===== config.mk =====
export PLATFORM = asap7
export DESIGN_NAME = mem_stage_mmio
export DESIGN_NICKNAME = d
export VERILOG_FILES = /design/src/rtl/mem_stage_mmio.sv
export SDC_FILE = /design/constraint.sdc
export NUM_CORES = 1
export LEC_CHECK = 0
export BUFFER_PORTS_ARGS = -buffer_cell BUFx2_ASAP7_75t_R
export CAP_MARGIN = 20
export CELL_PAD_IN_SITES_DETAIL_PLACEMENT = 0
export CELL_PAD_IN_SITES_GLOBAL_PLACEMENT = 1
export CORE_ASPECT_RATIO = 1.5
export CORE_MARGIN = 1
export CORE_UTILIZATION = 30
export CORNER = TC
export CTS_BUF_LIST = BUFx2_ASAP7_75t_R BUFx4_ASAP7_75t_R BUFx8_ASAP7_75t_R
export CTS_CLUSTER_SIZE = 30
export DETAILED_ROUTE_END_ITERATION = 6
export PLACE_DENSITY_LB_ADDON = 0.1
export SLEW_MARGIN = 15
export SYNTH_ARGS = -nofsm -noshare
export SYNTH_HDL_FRONTEND = slang
export SYNTH_SLANG_ARGS = --single-unit

===== constraint.sdc =====
# times in ps, capacitances in fF
create_clock -name clk -period 372 [get_ports clk]
set_clock_uncertainty 5 [all_clocks]
set_input_delay 0 -clock clk [delete_from_list [all_inputs] [get_ports clk]]
set_output_delay 0 -clock clk [all_outputs]
set_load 2 [all_outputs]

===== src/rtl/mem_stage_mmio.sv =====
// MIPS MEM stage: handshaked accept, variable-latency RAM or serial MMIO access,
// misalign/timeout detection, and load extension / bypass result for writeback.
module mem_stage_mmio #(
  parameter int unsigned    ADDR_W    = 32,
  parameter logic [31:0]    MMIO_BASE = 32'hFFFF0000,
  parameter int unsigned    TIMEOUT   = 255
) (
  input  logic              clk,
  input  logic              reset,
  input  logic              in_valid,
  output logic              in_ready,
  input  logic [7:0]        bundle_in,
  input  logic [ADDR_W-1:0] address_in,
  input  logic [31:0]       store_data_in,
  input  logic [4:0]        write_reg_in,
  input  logic [31:0]       pc_seq_in,
  output logic              out_valid,
  output logic [31:0]       result_out,
  output logic [4:0]        write_reg_out,
  output logic [1:0]        wb_ctrl_out,
  output logic [31:0]       pc_seq_out,
  output logic              misalign_out,
  output logic              timeout_out,
  output logic              mem_req,
  output logic              mem_we,
  output logic [ADDR_W-1:0] mem_addr,
  output logic [3:0]        mem_be,
  output logic [31:0]       mem_wdata,
  input  logic              mem_ack,
  input  logic [31:0]       mem_rdata,
  input  logic [7:0]        serial_in,
  input  logic              serial_valid_in,
  input  logic              serial_ready_in,
  output logic [7:0]        serial_out,
  output logic              serial_rden_out,
  output logic              serial_wren_out
);

  typedef enum logic [1:0] {IDLE, MEM_WAIT, SER_WAIT, DONE} state_t;

  localparam logic [ADDR_W-1:0] MMIO_A = MMIO_BASE[ADDR_W-1:0];
  localparam logic [15:0]       TO_M1  = 16'(TIMEOUT - 1);

  state_t            state_q, state_d;
  logic [7:0]        bundle_q, bundle_d;
  logic [ADDR_W-1:0] addr_q, addr_d;
  logic [31:0]       sdata_q, sdata_d;
  logic [4:0]        wreg_q, wreg_d;
  logic [31:0]       pc_q, pc_d;
  logic [15:0]       cnt_q, cnt_d;
  logic [31:0]       result_q, result_d;
  logic              misalign_q, misalign_d;
  logic              timeout_q, timeout_d;

  logic        in_access, in_mis, in_mmio, st_wr, ser_go;
  logic [31:0] lane, load_val;

  // Write beats read; a bypassed read never touches memory.
  assign in_access = bundle_in[3] | (bundle_in[2] & ~bundle_in[7]);
  assign in_mis    = in_access & (((bundle_in[5:4] == 2'b01) & address_in[0]) |
                                  (bundle_in[5] & (|address_in[1:0])));
  assign in_mmio   = address_in[ADDR_W-1:2] == MMIO_A[ADDR_W-1:2];

  assign st_wr  = bundle_q[3];
  assign ser_go = st_wr ? serial_ready_in : serial_valid_in;
  assign lane   = mem_rdata >> {addr_q[1:0], 3'b000};

  always_comb begin
    load_val = lane;
    case (bundle_q[5:4])
      2'b00:   load_val = {{24{lane[7]  & bundle_q[6]}}, lane[7:0]};
      2'b01:   load_val = {{16{lane[15] & bundle_q[6]}}, lane[15:0]};
      default: load_val = lane;
    endcase
  end

  always_comb begin
    state_d    = state_q;
    bundle_d   = bundle_q;
    addr_d     = addr_q;
    sdata_d    = sdata_q;
    wreg_d     = wreg_q;
    pc_d       = pc_q;
    cnt_d      = cnt_q;
    result_d   = result_q;
    misalign_d = misalign_q;
    timeout_d  = timeout_q;
    case (state_q)
      IDLE: if (in_valid) begin
        bundle_d   = bundle_in;
        addr_d     = address_in;
        sdata_d    = store_data_in;
        wreg_d     = write_reg_in;
        pc_d       = pc_seq_in;
        cnt_d      = '0;
        result_d   = 32'(address_in);
        misalign_d = in_mis;
        timeout_d  = 1'b0;
        if (!in_access || in_mis) state_d = DONE;
        else if (in_mmio)         state_d = SER_WAIT;
        else                      state_d = MEM_WAIT;
      end
      MEM_WAIT, SER_WAIT: begin
        // Completion is tested before the timeout so a last-cycle ack still wins.
        if ((state_q == MEM_WAIT) ? mem_ack : ser_go) begin
          if (!st_wr && !bundle_q[7])
            result_d = (state_q == MEM_WAIT) ? load_val : {24'b0, serial_in};
          state_d = DONE;
        end else if (cnt_q == TO_M1) begin
          timeout_d = 1'b1;
          result_d  = '0;
          state_d   = DONE;
        end else begin
          cnt_d = cnt_q + 16'd1;
        end
      end
      default: state_d = IDLE;
    endcase
  end

  always_ff @(posedge clk) begin
    if (!reset) begin
      state_q    <= IDLE;
      bundle_q   <= '0;
      addr_q     <= '0;
      sdata_q    <= '0;
      wreg_q     <= '0;
      pc_q       <= '0;
      cnt_q      <= '0;
      result_q   <= '0;
      misalign_q <= 1'b0;
      timeout_q  <= 1'b0;
    end else begin
      state_q    <= state_d;
      bundle_q   <= bundle_d;
      addr_q     <= addr_d;
      sdata_q    <= sdata_d;
      wreg_q     <= wreg_d;
      pc_q       <= pc_d;
      cnt_q      <= cnt_d;
      result_q   <= result_d;
      misalign_q <= misalign_d;
      timeout_q  <= timeout_d;
    end
  end

  assign in_ready  = state_q == IDLE;
  assign out_valid = state_q == DONE;
  assign mem_req   = state_q == MEM_WAIT;
  assign mem_we    = mem_req & st_wr;
  assign mem_addr  = mem_req ? {addr_q[ADDR_W-1:2], 2'b00} : '0;

  always_comb begin
    mem_be    = 4'b0000;
    mem_wdata = 32'h0;
    if (mem_req) begin
      case (bundle_q[5:4])
        2'b00: begin
          mem_be    = 4'b0001 << addr_q[1:0];
          mem_wdata = {4{sdata_q[7:0]}};
        end
        2'b01: begin
          mem_be    = 4'b0011 << addr_q[1:0];
          mem_wdata = {2{sdata_q[15:0]}};
        end
        default: begin
          mem_be    = 4'b1111;
          mem_wdata = sdata_q;
        end
      endcase
    end
  end

  assign serial_rden_out = (state_q == SER_WAIT) & ~st_wr & bundle_q[2] & serial_valid_in;
  assign serial_wren_out = (state_q == SER_WAIT) & st_wr & serial_ready_in;
  assign serial_out      = serial_wren_out ? sdata_q[7:0] : 8'h00;

  assign misalign_out  = out_valid & misalign_q;
  assign timeout_out   = out_valid & timeout_q;
  assign write_reg_out = (misalign_q | timeout_q) ? 5'd0 : wreg_q;
  assign wb_ctrl_out   = bundle_q[1:0];
  assign pc_seq_out    = pc_q;
  assign result_out    = result_q;

endmodule

===== asap7_excerpts/config.mk =====
# Excerpt of asap7/config.mk
# A value set with ?= is a default, which the design's own settings replace.
export DONT_USE_CELLS          = *x1p*_ASAP7* *xp*_ASAP7*
export DONT_USE_CELLS          += SDF* ICG*
export IO_PLACER_H             ?= M4
export IO_PLACER_V             ?= M5
export MIN_ROUTING_LAYER       ?= M2
export MIN_CLK_ROUTING_LAYER   ?= M4
export MAX_ROUTING_LAYER       ?= M7

===== asap7_excerpts/tech.lef =====
# Excerpt of asap7/lef/asap7_tech_1x_201209.lef
LAYER M1
  TYPE ROUTING ;
  DIRECTION VERTICAL ;
  PITCH 0.036 ;
  WIDTH 0.018 ;
END M1
LAYER M2
  TYPE ROUTING ;
  DIRECTION HORIZONTAL ;
  WIDTH 0.018 ;
  PITCH 0.045 0.036 ;
END M2
LAYER M3
  TYPE ROUTING ;
  DIRECTION VERTICAL ;
  PITCH 0.036 ;
  WIDTH 0.018 ;
END M3
LAYER M4
  TYPE ROUTING ;
  DIRECTION HORIZONTAL ;
  PITCH 0.048 ;
  WIDTH 0.024 ;
END M4
LAYER M5
  TYPE ROUTING ;
  DIRECTION VERTICAL ;
  PITCH 0.048 ;
  WIDTH 0.024 ;
END M5
LAYER M6
  TYPE ROUTING ;
  DIRECTION HORIZONTAL ;
  PITCH 0.064 ;
  WIDTH 0.032 ;
END M6
LAYER M7
  TYPE ROUTING ;
  DIRECTION VERTICAL ;
  PITCH 0.064 ;
  WIDTH 0.032 ;
  TYPE ROUTING ;
  DIRECTION VERTICAL ;
END M7
# Excerpt of asap7/lef/asap7sc7p5t_28_R_1x_220121a.lef
SITE asap7sc7p5t
  CLASS CORE ;
  SIZE 0.054 BY 0.270 ;
END asap7sc7p5t

===== asap7_excerpts/setRC.tcl =====
# Excerpt of asap7/setRC.tcl
# Resistance in kohm and capacitance in fF, per um of wire. Final timing uses extracted values instead.
set_layer_rc -layer M2 -resistance 4.62311E-02 -capacitance 1.84542E-01
set_layer_rc -layer M3 -resistance 3.63251E-02 -capacitance 1.53955E-01
set_layer_rc -layer M4 -resistance 2.03083E-02 -capacitance 1.89434E-01
set_layer_rc -layer M5 -resistance 1.93005E-02 -capacitance 1.71593E-01
set_layer_rc -layer M6 -resistance 1.18619E-02 -capacitance 1.76146E-01
set_layer_rc -layer M7 -resistance 1.25311E-02 -capacitance 1.47030E-01
set_wire_rc -signal -resistance 3.23151E-02 -capacitance 1.73323E-01
set_wire_rc -clock -resistance 5.13971E-02 -capacitance 1.44549E-01

===== asap7_excerpts/cells.lib =====
/* Excerpt of the cell library that the flow read, with its values unchanged. It holds, for a
   selection of cell families, the type with the most total area after synthesis (run 1). It also
   covers part of the worst setup path after layout (run 1). Some of that path's arcs have their
   delay table, in full. Further tables are examples, with their first few index points only. All
   files have the units and conditions of the first. Everything else is left out. */
/* asap7/lib/NLDM/asap7sc7p5t_AO_RVT_TT_nldm_211120.lib.gz */
library (asap7sc7p5t_AO_RVT_TT_nldm_211120) {
  delay_model : table_lookup;
  capacitive_load_unit (1,ff);
  leakage_power_unit : "1pW";
  time_unit : "1ps";
  voltage_unit : "1V";
  nom_temperature : 25;
  nom_voltage : 0.7;
  operating_conditions (PVT_0P7V_25C) {
    process : 1;
    temperature : 25;
    voltage : 0.7;
  }
  lu_table_template (delay_template_7x7_x1) {
    variable_1 : input_net_transition;
    variable_2 : total_output_net_capacitance;
  }
  cell (AO21x2_ASAP7_75t_R) {
    area : 0.10206;
    pin (Y) {
      direction : output;
      function : "(A1 * A2) + (B)";
      timing () {
        related_pin : "A2";
        timing_sense : positive_unate;
        timing_type : combinational;
        cell_fall (delay_template_7x7_x1) {
          index_1 ("5, 10, 20, 40, 80, 160, 320");
          index_2 ("1.44, 2.88, 5.76, 11.52, 23.04, 46.08, 92.16");
          values ( \
            "23.5354, 26.9824, 32.6931, 42.7599, 61.7633, 99.2473, 173.997", \
            "24.9563, 28.4278, 34.1788, 44.0796, 63.0937, 100.579, 175.328", \
            "28.0026, 31.4617, 37.1796, 47.2686, 66.2733, 103.749, 178.501", \
            "33.9511, 37.398, 43.0959, 53.2107, 72.2346, 109.7, 184.445", \
            "42.598, 46.2892, 52.2381, 62.551, 81.6795, 119.11, 193.843", \
            "54.65, 58.6022, 64.8778, 75.3364, 94.5397, 132.234, 206.941", \
            "71.016, 75.4902, 82.2718, 93.0711, 112.282, 149.605, 224.652" \
          );
        }
      }
    }
    pin (A1) {
      direction : input;
      capacitance : 0.556339;
    }
    pin (A2) {
      direction : input;
      capacitance : 0.5718;
    }
    pin (B) {
      direction : input;
      capacitance : 0.572446;
    }
  }
}
/* asap7/lib/NLDM/asap7sc7p5t_INVBUF_RVT_TT_nldm_220122.lib.gz */
library (asap7sc7p5t_INVBUF_RVT_TT_nldm_211120) {
  cell (BUFx2_ASAP7_75t_R) {
    area : 0.0729;
    leakage_power () {
      value : 136.426;
    }
    pin (Y) {
      direction : output;
      function : "A";
    }
    pin (A) {
      direction : input;
      capacitance : 0.534279;
    }
  }
}
/* asap7/lib/NLDM/asap7sc7p5t_OA_RVT_TT_nldm_211120.lib.gz */
library (asap7sc7p5t_OA_RVT_TT_nldm_211120) {
  cell (OA211x2_ASAP7_75t_R) {
    area : 0.11664;
    leakage_power () {
      value : 158.446;
    }
    pin (Y) {
      direction : output;
      function : "(A1 * B * C) + (A2 * B * C)";
    }
    pin (A1) {
      direction : input;
      capacitance : 0.488092;
    }
    pin (A2) {
      direction : input;
      capacitance : 0.516908;
    }
    pin (B) {
      direction : input;
      capacitance : 0.393812;
    }
    pin (C) {
      direction : input;
      capacitance : 0.404454;
    }
  }
}
/* asap7/lib/NLDM/asap7sc7p5t_SEQ_RVT_TT_nldm_220123.lib */
library (asap7sc7p5t_SEQ_RVT_TT_nldm_220123) {
  power_lut_template (passive_power_template_7x1) {
    variable_1 : input_transition_time;
  }
  cell (DFFHQNx1_ASAP7_75t_R) {
    area : 0.2916;
    leakage_power () {
      value : 229.737;
    }
    pin (QN) {
      direction : output;
      function : "IQN";
    }
    pin (CLK) {
      direction : input;
      capacitance : 0.474736;
      internal_power () {
        when : "(!D * !QN)";
        fall_power (passive_power_template_7x1) {
          index_1 ("5, 10, 20");
          values ( \
            "0.573837, 0.570405, 0.564506" \
          );
        }
      }
    }
    pin (D) {
      direction : input;
      capacitance : 0.558822;
    }
    ff (IQN,IQNN) {
      clocked_on : "CLK";
      next_state : "!D";
    }
  }
}
/* asap7/lib/NLDM/asap7sc7p5t_SIMPLE_RVT_TT_nldm_211120.lib.gz */
library (asap7sc7p5t_SIMPLE_RVT_TT_nldm_211120) {
  lu_table_template (delay_template_7x7_x1) {
    variable_1 : input_net_transition;
    variable_2 : total_output_net_capacitance;
  }
  cell (NAND2x1_ASAP7_75t_R) {
    area : 0.08748;
    leakage_power () {
      value : 91.2355;
    }
    pin (Y) {
      direction : output;
      function : "(!A) + (!B)";
    }
    pin (A) {
      direction : input;
      capacitance : 0.990183;
    }
    pin (B) {
      direction : input;
      capacitance : 0.990331;
    }
  }
  cell (OR2x2_ASAP7_75t_R) {
    area : 0.08748;
    leakage_power () {
      value : 150.186;
    }
    pin (Y) {
      direction : output;
      function : "(A) + (B)";
    }
    pin (A) {
      direction : input;
      capacitance : 0.506717;
    }
    pin (B) {
      direction : input;
      capacitance : 0.520764;
    }
  }
  cell (OR5x1_ASAP7_75t_R) {
    area : 0.11664;
    pin (Y) {
      direction : output;
      function : "(A) + (B) + (C) + (D) + (E)";
      timing () {
        related_pin : "E";
        timing_sense : positive_unate;
        timing_type : combinational;
        cell_fall (delay_template_7x7_x1) {
          index_1 ("5, 10, 20, 40, 80, 160, 320");
          index_2 ("0.72, 1.44, 2.88, 5.76, 11.52, 23.04, 46.08");
          values ( \
            "45.4282, 49.9858, 57.2298, 69.0952, 89.6148, 127.793, 202.651", \
            "46.5301, 51.051, 58.3369, 70.1981, 90.7104, 128.885, 203.747", \
            "48.4148, 52.9409, 60.2208, 72.0801, 92.6114, 130.787, 205.631", \
            "51.6454, 56.1852, 63.4548, 75.3126, 95.836, 134.026, 208.878", \
            "56.4926, 61.1164, 68.4875, 80.4544, 101.062, 139.182, 214.048", \
            "62.7173, 67.5539, 75.1443, 87.3886, 108.389, 146.953, 221.826", \
            "71.0968, 76.2651, 84.3625, 97.1768, 118.579, 157.382, 232.573" \
          );
        }
      }
    }
    pin (A) {
      direction : input;
      capacitance : 0.516661;
    }
    pin (B) {
      direction : input;
      capacitance : 0.469667;
    }
    pin (C) {
      direction : input;
      capacitance : 0.468006;
    }
    pin (D) {
      direction : input;
      capacitance : 0.468636;
    }
    pin (E) {
      direction : input;
      capacitance : 0.505944;
    }
  }
}

Word-level counts from Yosys, hierarchy flattened
Index checks and enable logic that the tools add are counted.
{"block": "totals", "ff_bits": 161, "in_bits": 155, "out_inout_bits": 155, "elab_cells": 91}
{"block": "op_classes", "n_addsub": 1, "eq_ne": 13, "shifts": 3, "mux": 30, "n_bitwise": 19, "reduce_logical": 15}
{"op": "32-bit 2-to-1 mux", "count": 7}
{"op": "32-bit case mux with 2 select lines", "count": 3}
{"op": "16-bit 2-to-1 mux", "count": 3}
{"op": "16-bit case mux with 2 select lines", "count": 1}
{"op": "32-bit by 5-bit right shift with 32-bit output", "count": 1}
{"op": "30-bit equality test (second input constant)", "count": 1}
{"op": "16-bit by 1-bit adder with 16-bit output (second input constant)", "count": 1}
{"op": "16-bit by 8-bit equality test with 1-bit output (second input constant)", "count": 1}
{"op": "1-bit bitwise AND", "count": 14}
{"op": "4-bit AND reduction", "count": 3}
{"op": "2-bit 2-to-1 mux", "count": 5}
{"op": "8-bit 2-to-1 mux", "count": 1}
{"op": "2-bit != test (second input constant)", "count": 4}
{"op": "4-bit case mux with 2 select lines", "count": 1}
{"op": "2-bit by 1-bit equality test with 1-bit output (second input constant)", "count": 3}
{"op": "3-bit != test (second input constant)", "count": 2}
{"op": "1-bit 2-to-1 mux", "count": 5}
{"op": "5-bit 2-to-1 mux", "count": 1}
{"op": "2-bit equality test (second input constant)", "count": 2}
{"op": "2-bit zero test", "count": 2}
{"op": "4-bit 2-to-1 mux", "count": 1}
{"op": "2-bit case mux with 2 select lines", "count": 1}
{"op": "2-bit AND reduction", "count": 2}
{"op": "2-bit OR reduction", "count": 2}
{"op": "other kinds (9)", "count": 14}

Logic depth before layout (Yosys ltp)
Gate-level depths: netlist (run 1).
{"block": "logic_depth", "ltp_word": 8, "mapped_depth": 10, "depth_no_buf": 7}

Worst setup path after synthesis (run 1)
Ideal clock, no wire load.
{"block": "synth_timing", "kind": "register to register", "start": "register cnt_q[4]", "end": "register result_q[12], in the netlist result_out[12]", "setup_time_ps": 20.2, "arrival_ps": 291.3, "path_slack_ps": 55.5, "stages_incl_launch_ff": 8, "period_less_slack_ps": 316.5, "path_cell_list": "DFFHQNx1 -> OR4x1 -> OR5x1 -> AO21x1 -> BUFx6f -> BUFx6f -> NAND2x1 -> AND3x2"}
{"block": "synth_between", "elab_chain_cells": 3}
{"element": "from (decl)", "line": "50", "rtl": "logic [15:0] cnt_q, cnt_d;"}
{"element": "from (signal assigned)", "line": "140", "rtl": "cnt_q <= cnt_d;"}
{"element": "16-bit by 8-bit equality test with 1-bit output", "line": "109", "rtl": "end else if (cnt_q == TO_M1) begin"}
{"element": "3-bit != test (no line)"}
{"element": "4-bit AND reduction (no line)"}
{"element": "to (signal assigned)", "line": "141", "rtl": "result_q <= result_d;"}
{"element": "to (decl)", "line": "51", "rtl": "logic [31:0] result_q, result_d;"}
Every way passes these cells.
A chain may end at the register's enable or synchronous reset.

Worst setup path in the final report (run 1)
{"block": "layout_timing", "start": "register cnt_q[4]", "end": "register result_q[3], in the netlist result_out[3]"}
The elaborated chain is that of the path after synthesis.

The excerpt's cells in the synthesized netlist (run 1)
{"cell": "DFFHQNx1", "count": 161, "total_area_um2": 46.948}
{"cell": "OA211x2", "count": 156, "total_area_um2": 18.196}
{"cell": "NAND2x1", "count": 113, "total_area_um2": 9.885}
{"cell": "OR2x2", "count": 67, "total_area_um2": 5.861}
{"cell": "BUFx2", "count": 80, "total_area_um2": 5.832}
{"cell": "OR5x1", "count": 4, "total_area_um2": 0.467}
{"cell": "types not in the excerpt (28)", "count": 476, "total_area_um2": 42.646}
{"cell": "all cells", "count": 1057, "total_area_um2": 129.835}

Slew, load and delay along the final worst setup path (run 1)
Loads are pin plus wire capacitance. Wire resistance can move a delay away from a plain table lookup.
{"block": "layout_launch", "kind": "register to register", "launch_clock_arrival_ps": 66.8}
{"cell": "DFFHQNx1", "pins": "CLK to QN", "edges": "rise to fall", "wire_delay_in_ps": 0.0, "input_slew_ps": 18.3, "fanout": 5, "load_fF": 3.94, "arc_delay_ps": 67.8}
{"cell": "OR4x1", "pins": "D to Y", "edges": "fall to fall", "wire_delay_in_ps": 0.3, "input_slew_ps": 43.2, "fanout": 5, "load_fF": 3.65, "arc_delay_ps": 56.8}
{"cell": "OR5x1", "pins": "E to Y", "edges": "fall to fall", "wire_delay_in_ps": 0.5, "input_slew_ps": 35.3, "fanout": 5, "load_fF": 3.36, "arc_delay_ps": 64.5}
{"cell": "AO21x2", "pins": "A2 to Y", "edges": "fall to fall", "wire_delay_in_ps": 0.4, "input_slew_ps": 35.8, "fanout": 3, "load_fF": 3.97, "arc_delay_ps": 37.9}
{"cell": "BUFx6f", "pins": "A to Y", "edges": "fall to fall", "wire_delay_in_ps": 0.7, "input_slew_ps": 21.2, "fanout": 30, "load_fF": 28.47, "arc_delay_ps": 31.5}
{"cell": "AOI211x1", "pins": "C to Y", "edges": "fall to rise", "wire_delay_in_ps": 10.0, "input_slew_ps": 51.8, "fanout": 1, "load_fF": 0.59, "arc_delay_ps": 21.2}
{"cell": "BUFx2", "pins": "A to Y", "edges": "rise to rise", "wire_delay_in_ps": 0.0, "input_slew_ps": 26.5, "fanout": 1, "load_fF": 1.03, "arc_delay_ps": 23.0}
{"cell": "AOI211x1", "pins": "B to Y", "edges": "rise to fall", "wire_delay_in_ps": 0.1, "input_slew_ps": 9.3, "fanout": 1, "load_fF": 0.74, "arc_delay_ps": 9.7}
{"cell": "BUFx2", "pins": "A to Y", "edges": "fall to fall", "wire_delay_in_ps": 0.1, "input_slew_ps": 30.2, "fanout": 1, "load_fF": 0.74, "arc_delay_ps": 25.6}
{"block": "layout_path_end", "arrival_ps": 416.9, "required_ps": 426.6, "path_slack_ps": 9.7}

==> results.md, run 1 <==
Route:
- The total vias in the final route is 12110.
- Summed over all layers, the routed wires come to 4302 µm.
- The detailed router put a total of 1663 µm of wire on M2.
- After detailed routing, the average wire length per cell comes to 2.314 µm.
- The remaining antenna violation count after routing is 0.
- The residual DRC count is 0.
- Summed over all nets, wire length on M4 after detailed routing comes to 419 µm.
- The M3 wire length is 2068 µm.
- The detailed router finished its first iteration with 169 violations.
- The first detailed-routing pass took 4 iterations.
- After detailed routing, the number of vias per cell comes to 6.512.

Worst setup path:
- STA classifies the critical path startpoint as a flop.
- The most critical setup path has its endpoint at result_out[3].
- Counting buffers and inverters, the worst setup path is 8 cells deep.
- The startpoint identified for the worst register-to-register timing path is cnt_q[4].
- The capturing point of the worst reg2reg path is result_out[3].
- The kind of critical path is reg -> reg.
- The cell with the largest stage delay on the worst path is DFFHQNx1_ASAP7_75t_R.
- The reg2reg setup slack is 10 ps.
- The signal on the critical path passes through OR4x1 -> OR5x1 -> AO21x2 -> BUFx6f -> AOI211x1 -> BUFx2 -> AOI211x1 -> BUFx2.
- Tracing the worst setup path back leads to its startpoint at cnt_q[4].
- STA classifies the critical path endpoint as a flop.
- Along the worst path, the maximum fanout reaches 30.
- The gate family responsible for the most delay along the worst path is simple AND/OR/NAND/NOR gates.
- The largest incremental delay on the critical path is 68 ps.
- The worst register-to-register path has a depth of 8.
- The arrival time of data at the critical path endpoint is 417 ps.
- Together, buffers and inverters on the worst path number 3.
- For the worst setup path, the data required time is 427 ps.

Yosys:
- By area, the combinational part of the netlist is dominated by compound AO/OA/AOI/OAI gates.
- For this run, the number of Yosys warnings is 1.
- The post-synthesis instance total is 1057.
- The number of synthesized register bits is 161.
- The synthesized netlist devotes 25.79% of its cell area to simple gates.
- The most area-hungry cell type in the Yosys netlist is DFFHQNx1_ASAP7_75t_R.
- Yosys attributes the largest share of cell area to DFFHQNx1_ASAP7_75t_R (36%), OA211x2_ASAP7_75t_R (14%), NAND2x1_ASAP7_75t_R (7.6%).
- The fraction of post-synthesis cell area in the top cell type by area is 36.16%.
- The average size of a mapped cell is 0.1228 µm².
- Summing the areas of all compound-gate instances in the mapped netlist gives 27.46% of the synthesized area.
- The number of different library cells used by synthesis comes to 34.
- After synthesis the cells add up to 129.8 µm².
- After Yosys synthesis, full adders, half adders and majority gates account for 0% of the synthesized area.
- The register area share after synthesis is 36.16%.
- The synthesized netlist devotes 0.3706% of its cell area to XOR and XNOR gates.

Floorplanning:
- Row generation in the floorplan step produced 94 rows.
- The die is 27.48 µm tall.
- The core region is 430.3 µm².
- The die is 18.99 µm wide.
- The top-level I/O count is 310.
- The floorplan step defined a die boundary enclosing 521.7 µm².
- The initial core utilization is 30.17%.

Hold path:
- In this run the worst hold path is classified as in -> reg.

Clock tree:
- The clock tree root buffer cell is BUFx8_ASAP7_75t_R.
- After clock tree synthesis, the clock-pin slew on the worst setup and hold paths is 18 ps.
- The depth of the CTS H-tree is 4.
- The clock insertion delay at the later pin of the skew report is 67 ps.
- TritonCTS built the clock tree.
- The clock net in this run drives a total of 161 sinks.
- In this run, CTS created clock tree buffers numbering 17.
- Counting along the longest clock path gives a buffer depth of 2.

Power and ir drop:
- The total net switching power is 772.6 µW.
- The overall power of the completed layout is 2.171 mW.
- The share of power burned in combinational logic is 47.2%.
- Summed over all cells, the static leakage comes to 162.4 nW.
- The maximum vdd ir drop is 0.003459 V.
- The switching part of the total power is 35.59%.
- In this run the power density over the cells is 11900 nW/µm².
- Cell internal power was estimated by the tool at 1.398 mW.
- The share of power burned in the clock network is 17.6%.
- The sequential group share of total power is 35.2%.

Run status:
- The flow ran to the end, and the final reports show no timing, DRC or antenna violations.

Cells and area:
- The filler cell count in the final layout is 2396.
- The area of combinational cells with multiple inputs is 69.69 µm².
- The area overhead of the layout relative to synthesis is 40.54%.
- In the layout the commonest cells are BUFx2_ASAP7_75t_R (652), DFFHQNx1_ASAP7_75t_R (159), OA211x2_ASAP7_75t_R (156), INVx1_ASAP7_75t_R (127), NAND2x1_ASAP7_75t_R (112).
- The share of final-layout standard cells stronger than drive strength 1 is 60.20%.
- The final layout contains 1815 nets.
- The library cell used most frequently in the layout, excluding fill and tap cells, is BUFx2_ASAP7_75t_R.
- In the final layout, flip-flops and latches occupy 46.98 µm².
- The number of antenna diodes in the final layout is 0.

Run:
- Across the run, the number of max-cap violations was 0.

Placement:
- Routability-driven placement finished with a final weighted congestion of 0.5807.
- Detailed placement ended at an HPWL of 3017 µm.
- The number of input and output port buffers inserted is 307.

STA:
- The measured slew at the worst slew-check pin is 283.0 ps.
- The final-report max-slew violation count was 0.
- The shortest period the worst path allows is 362.3 ps.
- The maximum frequency from static timing analysis is 2.760 GHz.
- After layout, the worst path uses 97.39% of the clock period.
- In this run the tightest slew margin relative to its limit is 11.56%.
- Setup violations remaining at the end of the flow were counted as 0.
- The final number of hold-violating endpoints is 0.
- Setup repair after global routing left no endpoint under its margin.
- The final total negative setup slack is 0 ps.

Global route:
- The overall global routing resource usage is 9.769%.
- The first global-routing pass estimated 6341 µm of wire.
- The via count of the first global-routing pass was 11410.
- Summed over all layers, the global routing overflow is 0.
- Entering global routing, the biggest net connects 138 pins.
## sequential cells by signal (all words and copies together), names as in the netlist, 2 cells and up
register    cells
cnt_q          16
sdata_q        32
wreg_q          5
pc_seq_out     32
addr_q         32
result_out     32
bundle_q        8
state_q         2
## cell type report
| cell class | count | share of cell area [%] |
|---|---|---|
| well taps | 188 | 3.004 |
| inverters | 128 | 3.076 |
| multi-input cells | 671 | 38.19 |
| clock inverters | 9 | 0.4075 |
| clock buffers | 21 | 1.846 |
| flip-flops and latches | 161 | 25.75 |
| tie cells | 2 | 0.04794 |
| repair buffers | 679 | 27.68 |
## kinds of logic after synthesis
logic type	count (synthesis)
buf+inv	224
other cells	1
xor+xnor	3
flops	161
compound gates	297
simple gates	371
## synth_stat cells
library cell,instances
AO21x1_ASAP7_75t_R,44
AOI211x1_ASAP7_75t_R,21
NOR3x1_ASAP7_75t_R,3
NAND2x1_ASAP7_75t_R,113
OR4x1_ASAP7_75t_R,5
OA211x2_ASAP7_75t_R,156
AO211x2_ASAP7_75t_R,1
NOR2x1_ASAP7_75t_R,64
AOI221x1_ASAP7_75t_R,2
AND3x2_ASAP7_75t_R,20
INVx1_ASAP7_75t_R,127
OAI21x1_ASAP7_75t_R,13
DFFHQNx1_ASAP7_75t_R,161
OR3x1_ASAP7_75t_R,17
BUFx6f_ASAP7_75t_R,6
BUFx4f_ASAP7_75t_R,1
NAND3x1_ASAP7_75t_R,1
BUFx2_ASAP7_75t_R,80
OR5x1_ASAP7_75t_R,4
AO221x1_ASAP7_75t_R,35
AND2x2_ASAP7_75t_R,26
AND3x1_ASAP7_75t_R,39
AND2x4_ASAP7_75t_R,1
AOI21x1_ASAP7_75t_R,5
OR2x2_ASAP7_75t_R,67
INVx2_ASAP7_75t_R,1
AND4x1_ASAP7_75t_R,10
OA21x2_ASAP7_75t_R,17
XOR2x2_ASAP7_75t_R,1
AO32x1_ASAP7_75t_R,3
XNOR2x2_ASAP7_75t_R,2
NAND2x2_ASAP7_75t_R,1
TIELOx1_ASAP7_75t_R,1
BUFx3_ASAP7_75t_R,9
## through the flow
| step | utilization (%) | hold WS [ps] | worst slack, ps | instances | cell area, µm² |
|---|---|---|---|---|---|
| 6_report | 42.40 | 3.917 | 9.697 | 1859 | 182.5 |
| 5_1_grt | 42.40 | 0.5500 | 3.477 | 1859 | 182.5 |
| 4_1_cts | 41.62 | -39.46 | 13.04 | 1816 | 179.1 |
| 3_5_place_dp | 35.51 | 28.76 | 30.95 | 1482 | 152.8 |
| 3_3_place_gp | 35.51 | 28.47 | 34.64 | 1482 | 152.8 |
| 2_1_floorplan | - | 8.980 | 55.50 | 1058 | 129.9 |
## timing repair
action / in CTS / in global routing
hold endpoints to repair: 144 / 22
setup buffers: 0 / 4
setup endpoints to repair: 0 / 25
hold buffers: 304 / 39
gates resized for setup: 0 / 6
## worst min path at each step
stage                        startpoint            end  slack (ps)  depth (start not counted)
after CTS                  bundle_in[4]    bundle_q[4]         -39                          2
after global placement     bundle_in[5]    bundle_q[5]          28                          2
after global routing      address_in[7]      addr_q[7]         0.5                          4
final                     address_in[1]      addr_q[1]           4                          4
after floorplan           address_in[4]  result_out[4]           9                          2
after detailed placement   bundle_in[5]    bundle_q[5]          29                          2
## routing by layer
| metal | part of all wire, % | up-vias | track usage (%) |
|---|---|---|---|
| M1 | - | 4836 | - |
| M2 | 39 | 6447 | 21.10 |
| M3 | 48 | 674 | 19.62 |
| M4 | 9.7 | 148 | 4.161 |
| M5 | 3.5 | 0 | 2.852 |
| M6 | 0 | 0 | 0 |
| M7 | 0 | - | 0 |
## power groups by stage
| stage | Clock (mW) | Combinational [mW] | Sequential [mW] |
|---|---|---|---|
| 6_report | 0.382 | 1.02 | 0.764 |
| 5_1_grt | 0.404 | 1.08 | 0.770 |
| 4_1_cts | 0.391 | 1.01 | 0.765 |
| 3_5_place_dp | 0 | 0.909 | 0.784 |
| 3_3_place_gp | 0 | 0.908 | 0.785 |
| 2_1_floorplan | 0 | 0.731 | 0.769 |
## worst reg2reg max path: cells and delay by family, from the launching register on
kind / cells / stage delay (ps)
buffers and inverters: 3 / 81
AO/OA/AOI/OAI: 3 / 79
AND/OR/NAND/NOR: 2 / 122
flip-flops: 1 / 68
No activity file was read; power rests on OpenSTA's default activity.
==> run 2: changes to the inputs <==
--- a/config.mk
+++ b/config.mk
@@ -5,7 +5,7 @@
 export SDC_FILE = /design/constraint.sdc
 export NUM_CORES = 1
 export LEC_CHECK = 0
-export BUFFER_PORTS_ARGS = -buffer_cell BUFx2_ASAP7_75t_R
+export BUFFER_PORTS_ARGS = -buffer_cell BUFx3_ASAP7_75t_R
 export CAP_MARGIN = 20
 export CELL_PAD_IN_SITES_DETAIL_PLACEMENT = 0
 export CELL_PAD_IN_SITES_GLOBAL_PLACEMENT = 1
==> results.md, run 2 (synthesis gave the netlist of run 1 again) <==
STA:
- The post-route worst hold slack is 2.286 ps (-1.632 ps).
- The measured slew at the worst slew-check pin is 397.4 ps (+114.4 ps).
- The final-report max-slew violation count is 50 (+50).
- The setup violation total in the final timing report is 22 (+22).
- Setup repair after global routing left no endpoint under its margin.
- The share of the clock period used by the worst path came to 104.6% (+7.2 points).
- The shortest period the worst path allows is 389.0 ps (+26.73 ps).
- The final number of hold-violating endpoints is 0 (unchanged).
- The setup slack of the critical path after layout came to -17.03 ps (-26.73 ps).
- The maximum frequency from static timing analysis came to 2.570 GHz (-6.9%).
- The worst max-slew margin expressed relative to the limit came to -24.20% (-36 points).

Route:
- The wire length per cell came to 2.301 µm (-0.58%).
- The final wirelength is 4268 µm (-0.79%).
- The number of iterations in the first detailed-routing pass is 4 (unchanged).
- The remaining antenna violation count after routing is 0 (unchanged).
- The sum of M4 wire segment lengths after detailed routing is 399 µm (-4.8%).
- The M3 wire length is 2028 µm (-1.9%).
- The via-per-instance ratio is 6.492 (-0.31%).
- The wire length on M2 came to 1680 µm (+1.0%).
- The residual DRC count was 0 (unchanged).
- The violation count after the first detailed-routing iteration is 198 (+17%).
- The total vias in the final route is 12040 (-0.52%).

Cells and area:
- The final instance count without filler cells was 1855 (-0.22%).
- The count of antenna diodes in the layout is 0 (unchanged).
- The library cells used most frequently in the layout, excluding fill and tap cells, are BUFx2_ASAP7_75t_R (348), BUFx3_ASAP7_75t_R (322), DFFHQNx1_ASAP7_75t_R (158), OA211x2_ASAP7_75t_R (156), INVx1_ASAP7_75t_R (127).
- The post-layout instance area is 186.7 µm² (+2.3%).
- The most frequent standard cell in the layout excluding fill and tap cells is BUFx2_ASAP7_75t_R.
- The filler cell count in the final layout is 2342 (-2.3%).
- The area overhead of the layout relative to synthesis is 43.80%.
- The share of final-layout standard cells stronger than drive strength 1 is 60.11% (-0.095 points).
- The number of nets in the finished design is 1810 (-0.28%).

Power and ir drop:
- The total net switching power was 770.5 µW (-0.27%).
- The share of power burned in combinational logic was 48.1% (+0.9 points).
- The internal power is 1.443 mW (+3.2%).
- The share of power burned in the clock network was 17.2% (-0.4 points).
- The leakage power figure is 175.5 nW (+8.1%).
- The overall power of the completed layout is 2.213 mW (+2.0%).
- The power per standard cell area was 11860 nW/µm² (-0.34%).
- The sequential group share of total power was 34.7% (-0.5 points).
- The maximum vdd ir drop is 0.003202 V (-7.4%).
- The switching part of the total power came to 34.81% (-0.78 points).

Placement:
- The number of placed instances with taps included is 1480 (-0.13%).
- The number of input and output port buffers inserted is 307 (unchanged).
- The final weighted congestion in routability-driven placement is 0.5754 (-0.91%).
- The detailed-placement wirelength estimate is 3004 µm (-0.44%).
- The total cell area at the placement stage was 157.4 µm² (+3.0%).

Clock tree:
- TritonCTS built the clock tree.
- The depth of the CTS H-tree is 4 (unchanged).
- The maximum clock insertion buffer count is 2 (unchanged).
- The clock insertion delay at the later pin of the skew report is 68 ps (about the same).
- The TritonCTS buffer count is 17 (unchanged).
- The clock net sink count came to 161 (unchanged).
- The clock edge transition at the registers on the reported setup and hold paths is 18 ps (about the same).
- Clock tree synthesis selected as its root buffer the cell BUFx8_ASAP7_75t_R.

Floorplanning:
- The row count is 94 (unchanged).
- The core area is 430.3 µm² (unchanged).
- The initial core utilization is 30.17% (unchanged).
- The chip width is 18.99 µm (unchanged).
- The y dimension of the die came to 27.48 µm (unchanged).
- The top-level I/O count is 310 (unchanged).
- The die outline area is 521.7 µm² (unchanged).

Global route:
- The largest net degree at the start of global routing is 107 (-22%).
- The first-pass GRT wire length was 6409 µm (+1.1%).
- The final global-route overflow total came to 0 (unchanged).
- The via count of the first global-routing pass was 11540 (+1.1%).
- The overall global routing resource usage was 9.826% (+0.057 points).

Worst setup path:
- The arrival time of data at the critical path endpoint is 438 ps (+21 ps).
- The maximum fanout along the worst path is 101 (+240%).
- The largest incremental delay on the critical path is 85 ps (+17 ps).
- The first element of the critical path is state_q[0].
- The launch point of the worst reg-to-reg path is state_q[0].
- The depth of the most critical reg-to-reg path is 7 (-1).
- On the critical path, the stage with the largest delay is an instance of DFFHQNx2_ASAP7_75t_R.
- The most critical setup path has its endpoint at pc_seq_out[6].
- STA classifies the critical path endpoint as a flop.
- The signal on the critical path passes through NAND2x1 -> INVx1 -> BUFx3 -> NAND2x1 -> BUFx24 -> OA211x2 -> BUFx2.
- The kind of critical path is reg -> reg.
- In this run the critical register-to-register path is captured at pc_seq_out[6].
- The data required time at the worst endpoint came to 421 ps (-6 ps).
- The element type at the critical path start is a flop.
- Counting stages on the worst path, the most repeated cell is NAND2x1_ASAP7_75t_R.
- The reg2reg setup slack is -17 ps (-27 ps).

Run:
- The number of max-cap violations is 0 (unchanged).

Hold path:
- The tightest min-delay check is of the in -> reg type.

Run status:
- The run finished, with violations left.
- The final reports fail on slew limit, setup timing.
-- run 2: cell types whose count changed in the layout (fill, tap and decap cells not counted), moves of 2 or more --
cell               previous run  this run
BUFx2_ASAP7_75t_R           652       348
INVx4_ASAP7_75t_R             1         3
BUFx3_ASAP7_75t_R            22       322
INVx5_ASAP7_75t_R             4         2
-- run 2: worst max-delay path, delay by kind of cell, from the launching register on --
family / cells / cell delay (ps)
DFF: 1 / 85
and+or+nand+nor: 2 / 59
buffers and inverters: 4 / 111
AOI/OAI and AO/OA: 1 / 54
-- run 2: power by group through the flow --
stage                     Sequential, mW  Clock [mW]  Combinational [mW]
after CTS                          0.769       0.389                1.06
after global placement             0.789           0               0.949
after floorplan                    0.769           0               0.731
after global routing               0.775       0.404                1.12
after detailed placement           0.788           0               0.950
final                              0.769       0.380                1.06
-- run 2: layer usage --
metal / global-route usage [%] / up-vias / share of wire [%]
M4: 4.303 / 140 / 9.3
M1: - / 4827 / -
M6: 0 / 0 / 0
M5: 2.890 / 0 / 3.7
M2: 20.97 / 6420 / 39
M7: 0 / - / 0
M3: 19.83 / 655 / 48
-- run 2: layout make-up --
cell class	instances	area [µm²]	share of cell area [%]
Sequential cell	161	46.99	25.17
Tap cell	188	5.482	2.936
Inverter	128	5.613	3.007
Timing Repair Buffer	674	54.72	29.31
Multi-Input combinational cell	671	69.63	37.30
Clock inverter	9	0.7290	0.3905
Clock buffer	22	3.441	1.843
Tie cell	2	0.08748	0.04686
-- run 2: worst min-delay path by stage --
stage | from | to | slack [ps] | depth (start not counted)
6_report | serial_in[1] | result_out[1] | 2 | 5
5_1_grt | serial_in[1] | result_out[1] | -0.4 | 5
4_1_cts | address_in[17] | addr_q[17] | -41 | 2
3_5_place_dp | bundle_in[5] | bundle_q[5] | 27 | 2
3_3_place_gp | bundle_in[5] | bundle_q[5] | 26 | 2
2_1_floorplan | address_in[4] | result_out[4] | 9 | 2
-- run 2: stage by stage --
step / util (%) / setup TNS, ps / setup slack [ps]
6_report: 43.38 / -291.5 / -17.03
2_1_floorplan: - / 0 / 55.50
4_1_cts: 42.68 / 0 / 4.339
5_1_grt: 43.38 / 0 / 1.762
3_3_place_gp: 36.58 / 0 / 30.76
3_5_place_dp: 36.58 / 0 / 23.82
-- run 2: repair_timing --
item	CTS	global route
hold buffers	303	41
hold endpoints to repair	145	27
setup buffers	0	0
gates resized for setup	1	2
setup endpoints to repair	1	29
==> run 3: changes to the inputs <==
--- a/config.mk
+++ b/config.mk
@@ -16,6 +16,7 @@
 export CTS_BUF_LIST = BUFx2_ASAP7_75t_R BUFx4_ASAP7_75t_R BUFx8_ASAP7_75t_R
 export CTS_CLUSTER_SIZE = 30
 export DETAILED_ROUTE_END_ITERATION = 6
+export GPL_ROUTABILITY_DRIVEN = 1
 export PLACE_DENSITY_LB_ADDON = 0.1
 export SLEW_MARGIN = 15
 export SYNTH_ARGS = -nofsm -noshare
==> constraint.sdc (replaced) <==
# times in ps, capacitances in fF
create_clock -name clk -period 495 [get_ports clk]
set_clock_uncertainty 5 [all_clocks]
set_input_delay 0 -clock clk [delete_from_list [all_inputs] [get_ports clk]]
set_output_delay 0 -clock clk [all_outputs]
set_load 2 [all_outputs]
==> results.md, run 3 (synthesis gave the netlist of run 1 again) <==
Cells and area:
- The sequential standard cell area is 46.96 µm² (about the same).
- The post-route core utilization was 43.14% (-0.24 points).
- The filler cell count in the final layout is 2415 (+3.1%).
- The count of antenna diodes in the layout came to 0 (unchanged).
- The area overhead of the layout relative to synthesis is 42.99%.
- The area of combinational cells with multiple inputs was 69.63 µm² (unchanged).
- The number of nets in the finished design is 1803 (-0.39%).
- The top cell types in the final layout, fill and taps aside, are BUFx2_ASAP7_75t_R (348), BUFx3_ASAP7_75t_R (318), DFFHQNx1_ASAP7_75t_R (160), OA211x2_ASAP7_75t_R (156), INVx1_ASAP7_75t_R (127).
- Leaving out fill and tap cells, the most frequent cell in the layout is BUFx2_ASAP7_75t_R.
- The share of final-layout standard cells stronger than drive strength 1 was 59.82% (-0.29 points).

STA:
- The setup slack of the critical path after layout came to 90.76 ps (+107.8 ps).
- Setup repair after global routing left no endpoint under its margin.
- The measured slew at the worst slew-check pin is 210.7 ps (-186.7 ps).
- The maximum frequency from static timing analysis was 2.474 GHz (-3.8%).
- The worst max-slew margin expressed relative to the limit is 34.15% (+58 points).
- The final-report max-slew violation count is 0 (-100%).
- The final number of hold-violating endpoints came to 0 (unchanged).
- The shortest period the worst path allows is 404.2 ps (+15.20 ps).
- The share of the clock period used by the worst path is 81.66% (-23 points).
- The setup violation total in the final timing report is 0 (-100%).
- The final total negative setup slack was 0 ps (+291.5 ps).

Placement:
- The detailed-placement wirelength estimate is 3006 µm (about the same).
- The minimum setup slack after placement was 114.7 ps (+90.90 ps).
- The number of input and output port buffers inserted came to 307 (unchanged).
- The final weighted congestion in routability-driven placement is 0.5867 (+2.0%).

Floorplanning:
- The chip width came to 18.99 µm (unchanged).
- The y dimension of the die is 27.48 µm (unchanged).
- The die outline area is 521.7 µm² (unchanged).
- The top-level I/O count is 310 (unchanged).
- The core area came to 430.3 µm² (unchanged).
- The row count is 94 (unchanged).
- The initial core utilization is 30.17% (unchanged).

Worst setup path:
- The arrival time of data at the critical path endpoint came to 459 ps (+21 ps).
- The depth of the most critical reg-to-reg path came to 10 (+3).
- STA classifies the critical path endpoint as a flop.
- The startpoint identified for the worst register-to-register timing path is state_q[0].
- The data required time at the worst endpoint came to 550 ps (+129 ps).
- The maximum fanout along the worst path was 40 (-60%).
- The kind of critical path is reg -> reg.
- The element type at the critical path start is a flop.
- The first element of the critical path is state_q[0].

Global route:
- The first-pass GRT wire length came to 6340 µm (-1.1%).
- The overall global routing resource usage is 9.787% (-0.038 points).
- The largest net degree at the start of global routing came to 117 (+9.3%).
- The final global-route overflow total is 0 (unchanged).
- The via count of the first global-routing pass is 11370 (-1.5%).

Hold path:
- The cell depth of the worst min-delay path is 5 (unchanged).
- The startpoint identified for the worst hold timing path is serial_ready_in.
- The worst hold path belongs to the class in -> reg.

Clock tree:
- The depth of the CTS H-tree is 4 (unchanged).
- The buffer count from post-CTS setup fixing was 0 (unchanged).
- The clock insertion delay at the later pin of the skew report is 67 ps (about the same).
- The clock tree root buffer cell is BUFx8_ASAP7_75t_R.
- The clock edge transition at the registers on the reported setup and hold paths is 18 ps (about the same).
- The TritonCTS buffer count came to 17 (unchanged).
- The maximum clock insertion buffer count is 2 (unchanged).
- The clock net sink count came to 161 (unchanged).
- The clock tree from TritonCTS is built.

Power and ir drop:
- The power per standard cell area came to 8949 nW/µm² (-25%).
- The maximum vdd ir drop came to 0.002843 V (-11%).
- The leakage power figure is 173.6 nW (-1.1%).

Route:
- The remaining antenna violation count after routing is 0 (unchanged).
- The violation count after the first detailed-routing iteration came to 302 (+53%).
- The residual DRC count is 0 (unchanged).
- The final wirelength is 4303 µm (+0.82%).
- The number of iterations in the first detailed-routing pass was 4 (unchanged).
- The via-per-instance ratio was 6.517 (+0.39%).
- The wire length per cell came to 2.328 µm (+1.2%).
- The total vias in the final route is 12040 (+0.0083%).

Run status:
- The flow ran to the end, and the final reports show no timing, DRC or antenna violations.

Run:
- The number of max-cap violations came to 0 (unchanged).
==> run 3: cell count changes in the layout (fill, tap and decap cells not counted), sizes merged <==
cell  delta
BUF      -7
==> run 3: per-stage QoR <==
stage	hold WS, ps	std cells	area (µm²)	power [mW]
final	4.379	1848	185.6	1.661
after global routing	1.647	1848	185.6	1.723
after CTS	-41.88	1805	182.5	1.660
after detailed placement	27.26	1472	156.2	1.295
after global placement	27.11	1472	156.2	1.295
after floorplan	8.980	1058	129.9	1.127
==> run 3: report_power, final <==
part           internal (mW)  switching, mW  leakage (nW)  total, mW
sequential             0.519         0.0575          36.3      0.576
clock                  0.143          0.149          5.53      0.292
combinational          0.420          0.373           132      0.793
==> run 3: area by class of cell <==
| type | instances | area share, % |
|---|---|---|
| clock buffer | 22 | 1.908 |
| clock inverter | 9 | 0.3848 |
| inverter | 128 | 3.024 |
| multi-input combinational | 671 | 37.51 |
| sequential | 161 | 25.30 |
| tap | 188 | 2.953 |
| tie | 2 | 0.04712 |
| timing repair buffer | 667 | 28.88 |
==> run 3: what timing repair did <==
action / in CTS / in global routing
endpoints found under the setup margin: 0 / 0
hold buffers: 302 / 43
endpoints found under the hold margin: 145 / 26
resized for setup: 0 / 0
==> run 3: layer usage <==
metal / wire, µm / vias to the layer above / GRT usage (%)
M1: - / 4813 / -
M2: 1686 / 6455 / 20.80
M3: 2067 / 640 / 19.87
M4: 405 / 135 / 4.445
M5: 143 / 0 / 2.652
M6: 0 / 0 / 0
M7: 0 / - / 0
==> run 3: worst paths after layout <==
| check | end | slack (ps) |
|---|---|---|
| setup / recovery | result_out[3] | 91 |
| hold / removal | cnt_q[3] | 4 |
| setup reg to reg | result_out[3] | 91 |
| hold reg to reg | cnt_q[3] | 48 |
==> run 3: worst max-delay path: stages, from the launching register on <==
cell and delay, ps:
DFFHQNx1_ASAP7_75t_R 92, INVx2_ASAP7_75t_R 46, NAND2x2_ASAP7_75t_R 26, INVx1_ASAP7_75t_R 14
BUFx6f_ASAP7_75t_R 34, OA211x2_ASAP7_75t_R 49, OA211x2_ASAP7_75t_R 43, AOI211x1_ASAP7_75t_R 15
BUFx2_ASAP7_75t_R 25, AOI211x1_ASAP7_75t_R 9, BUFx2_ASAP7_75t_R 29
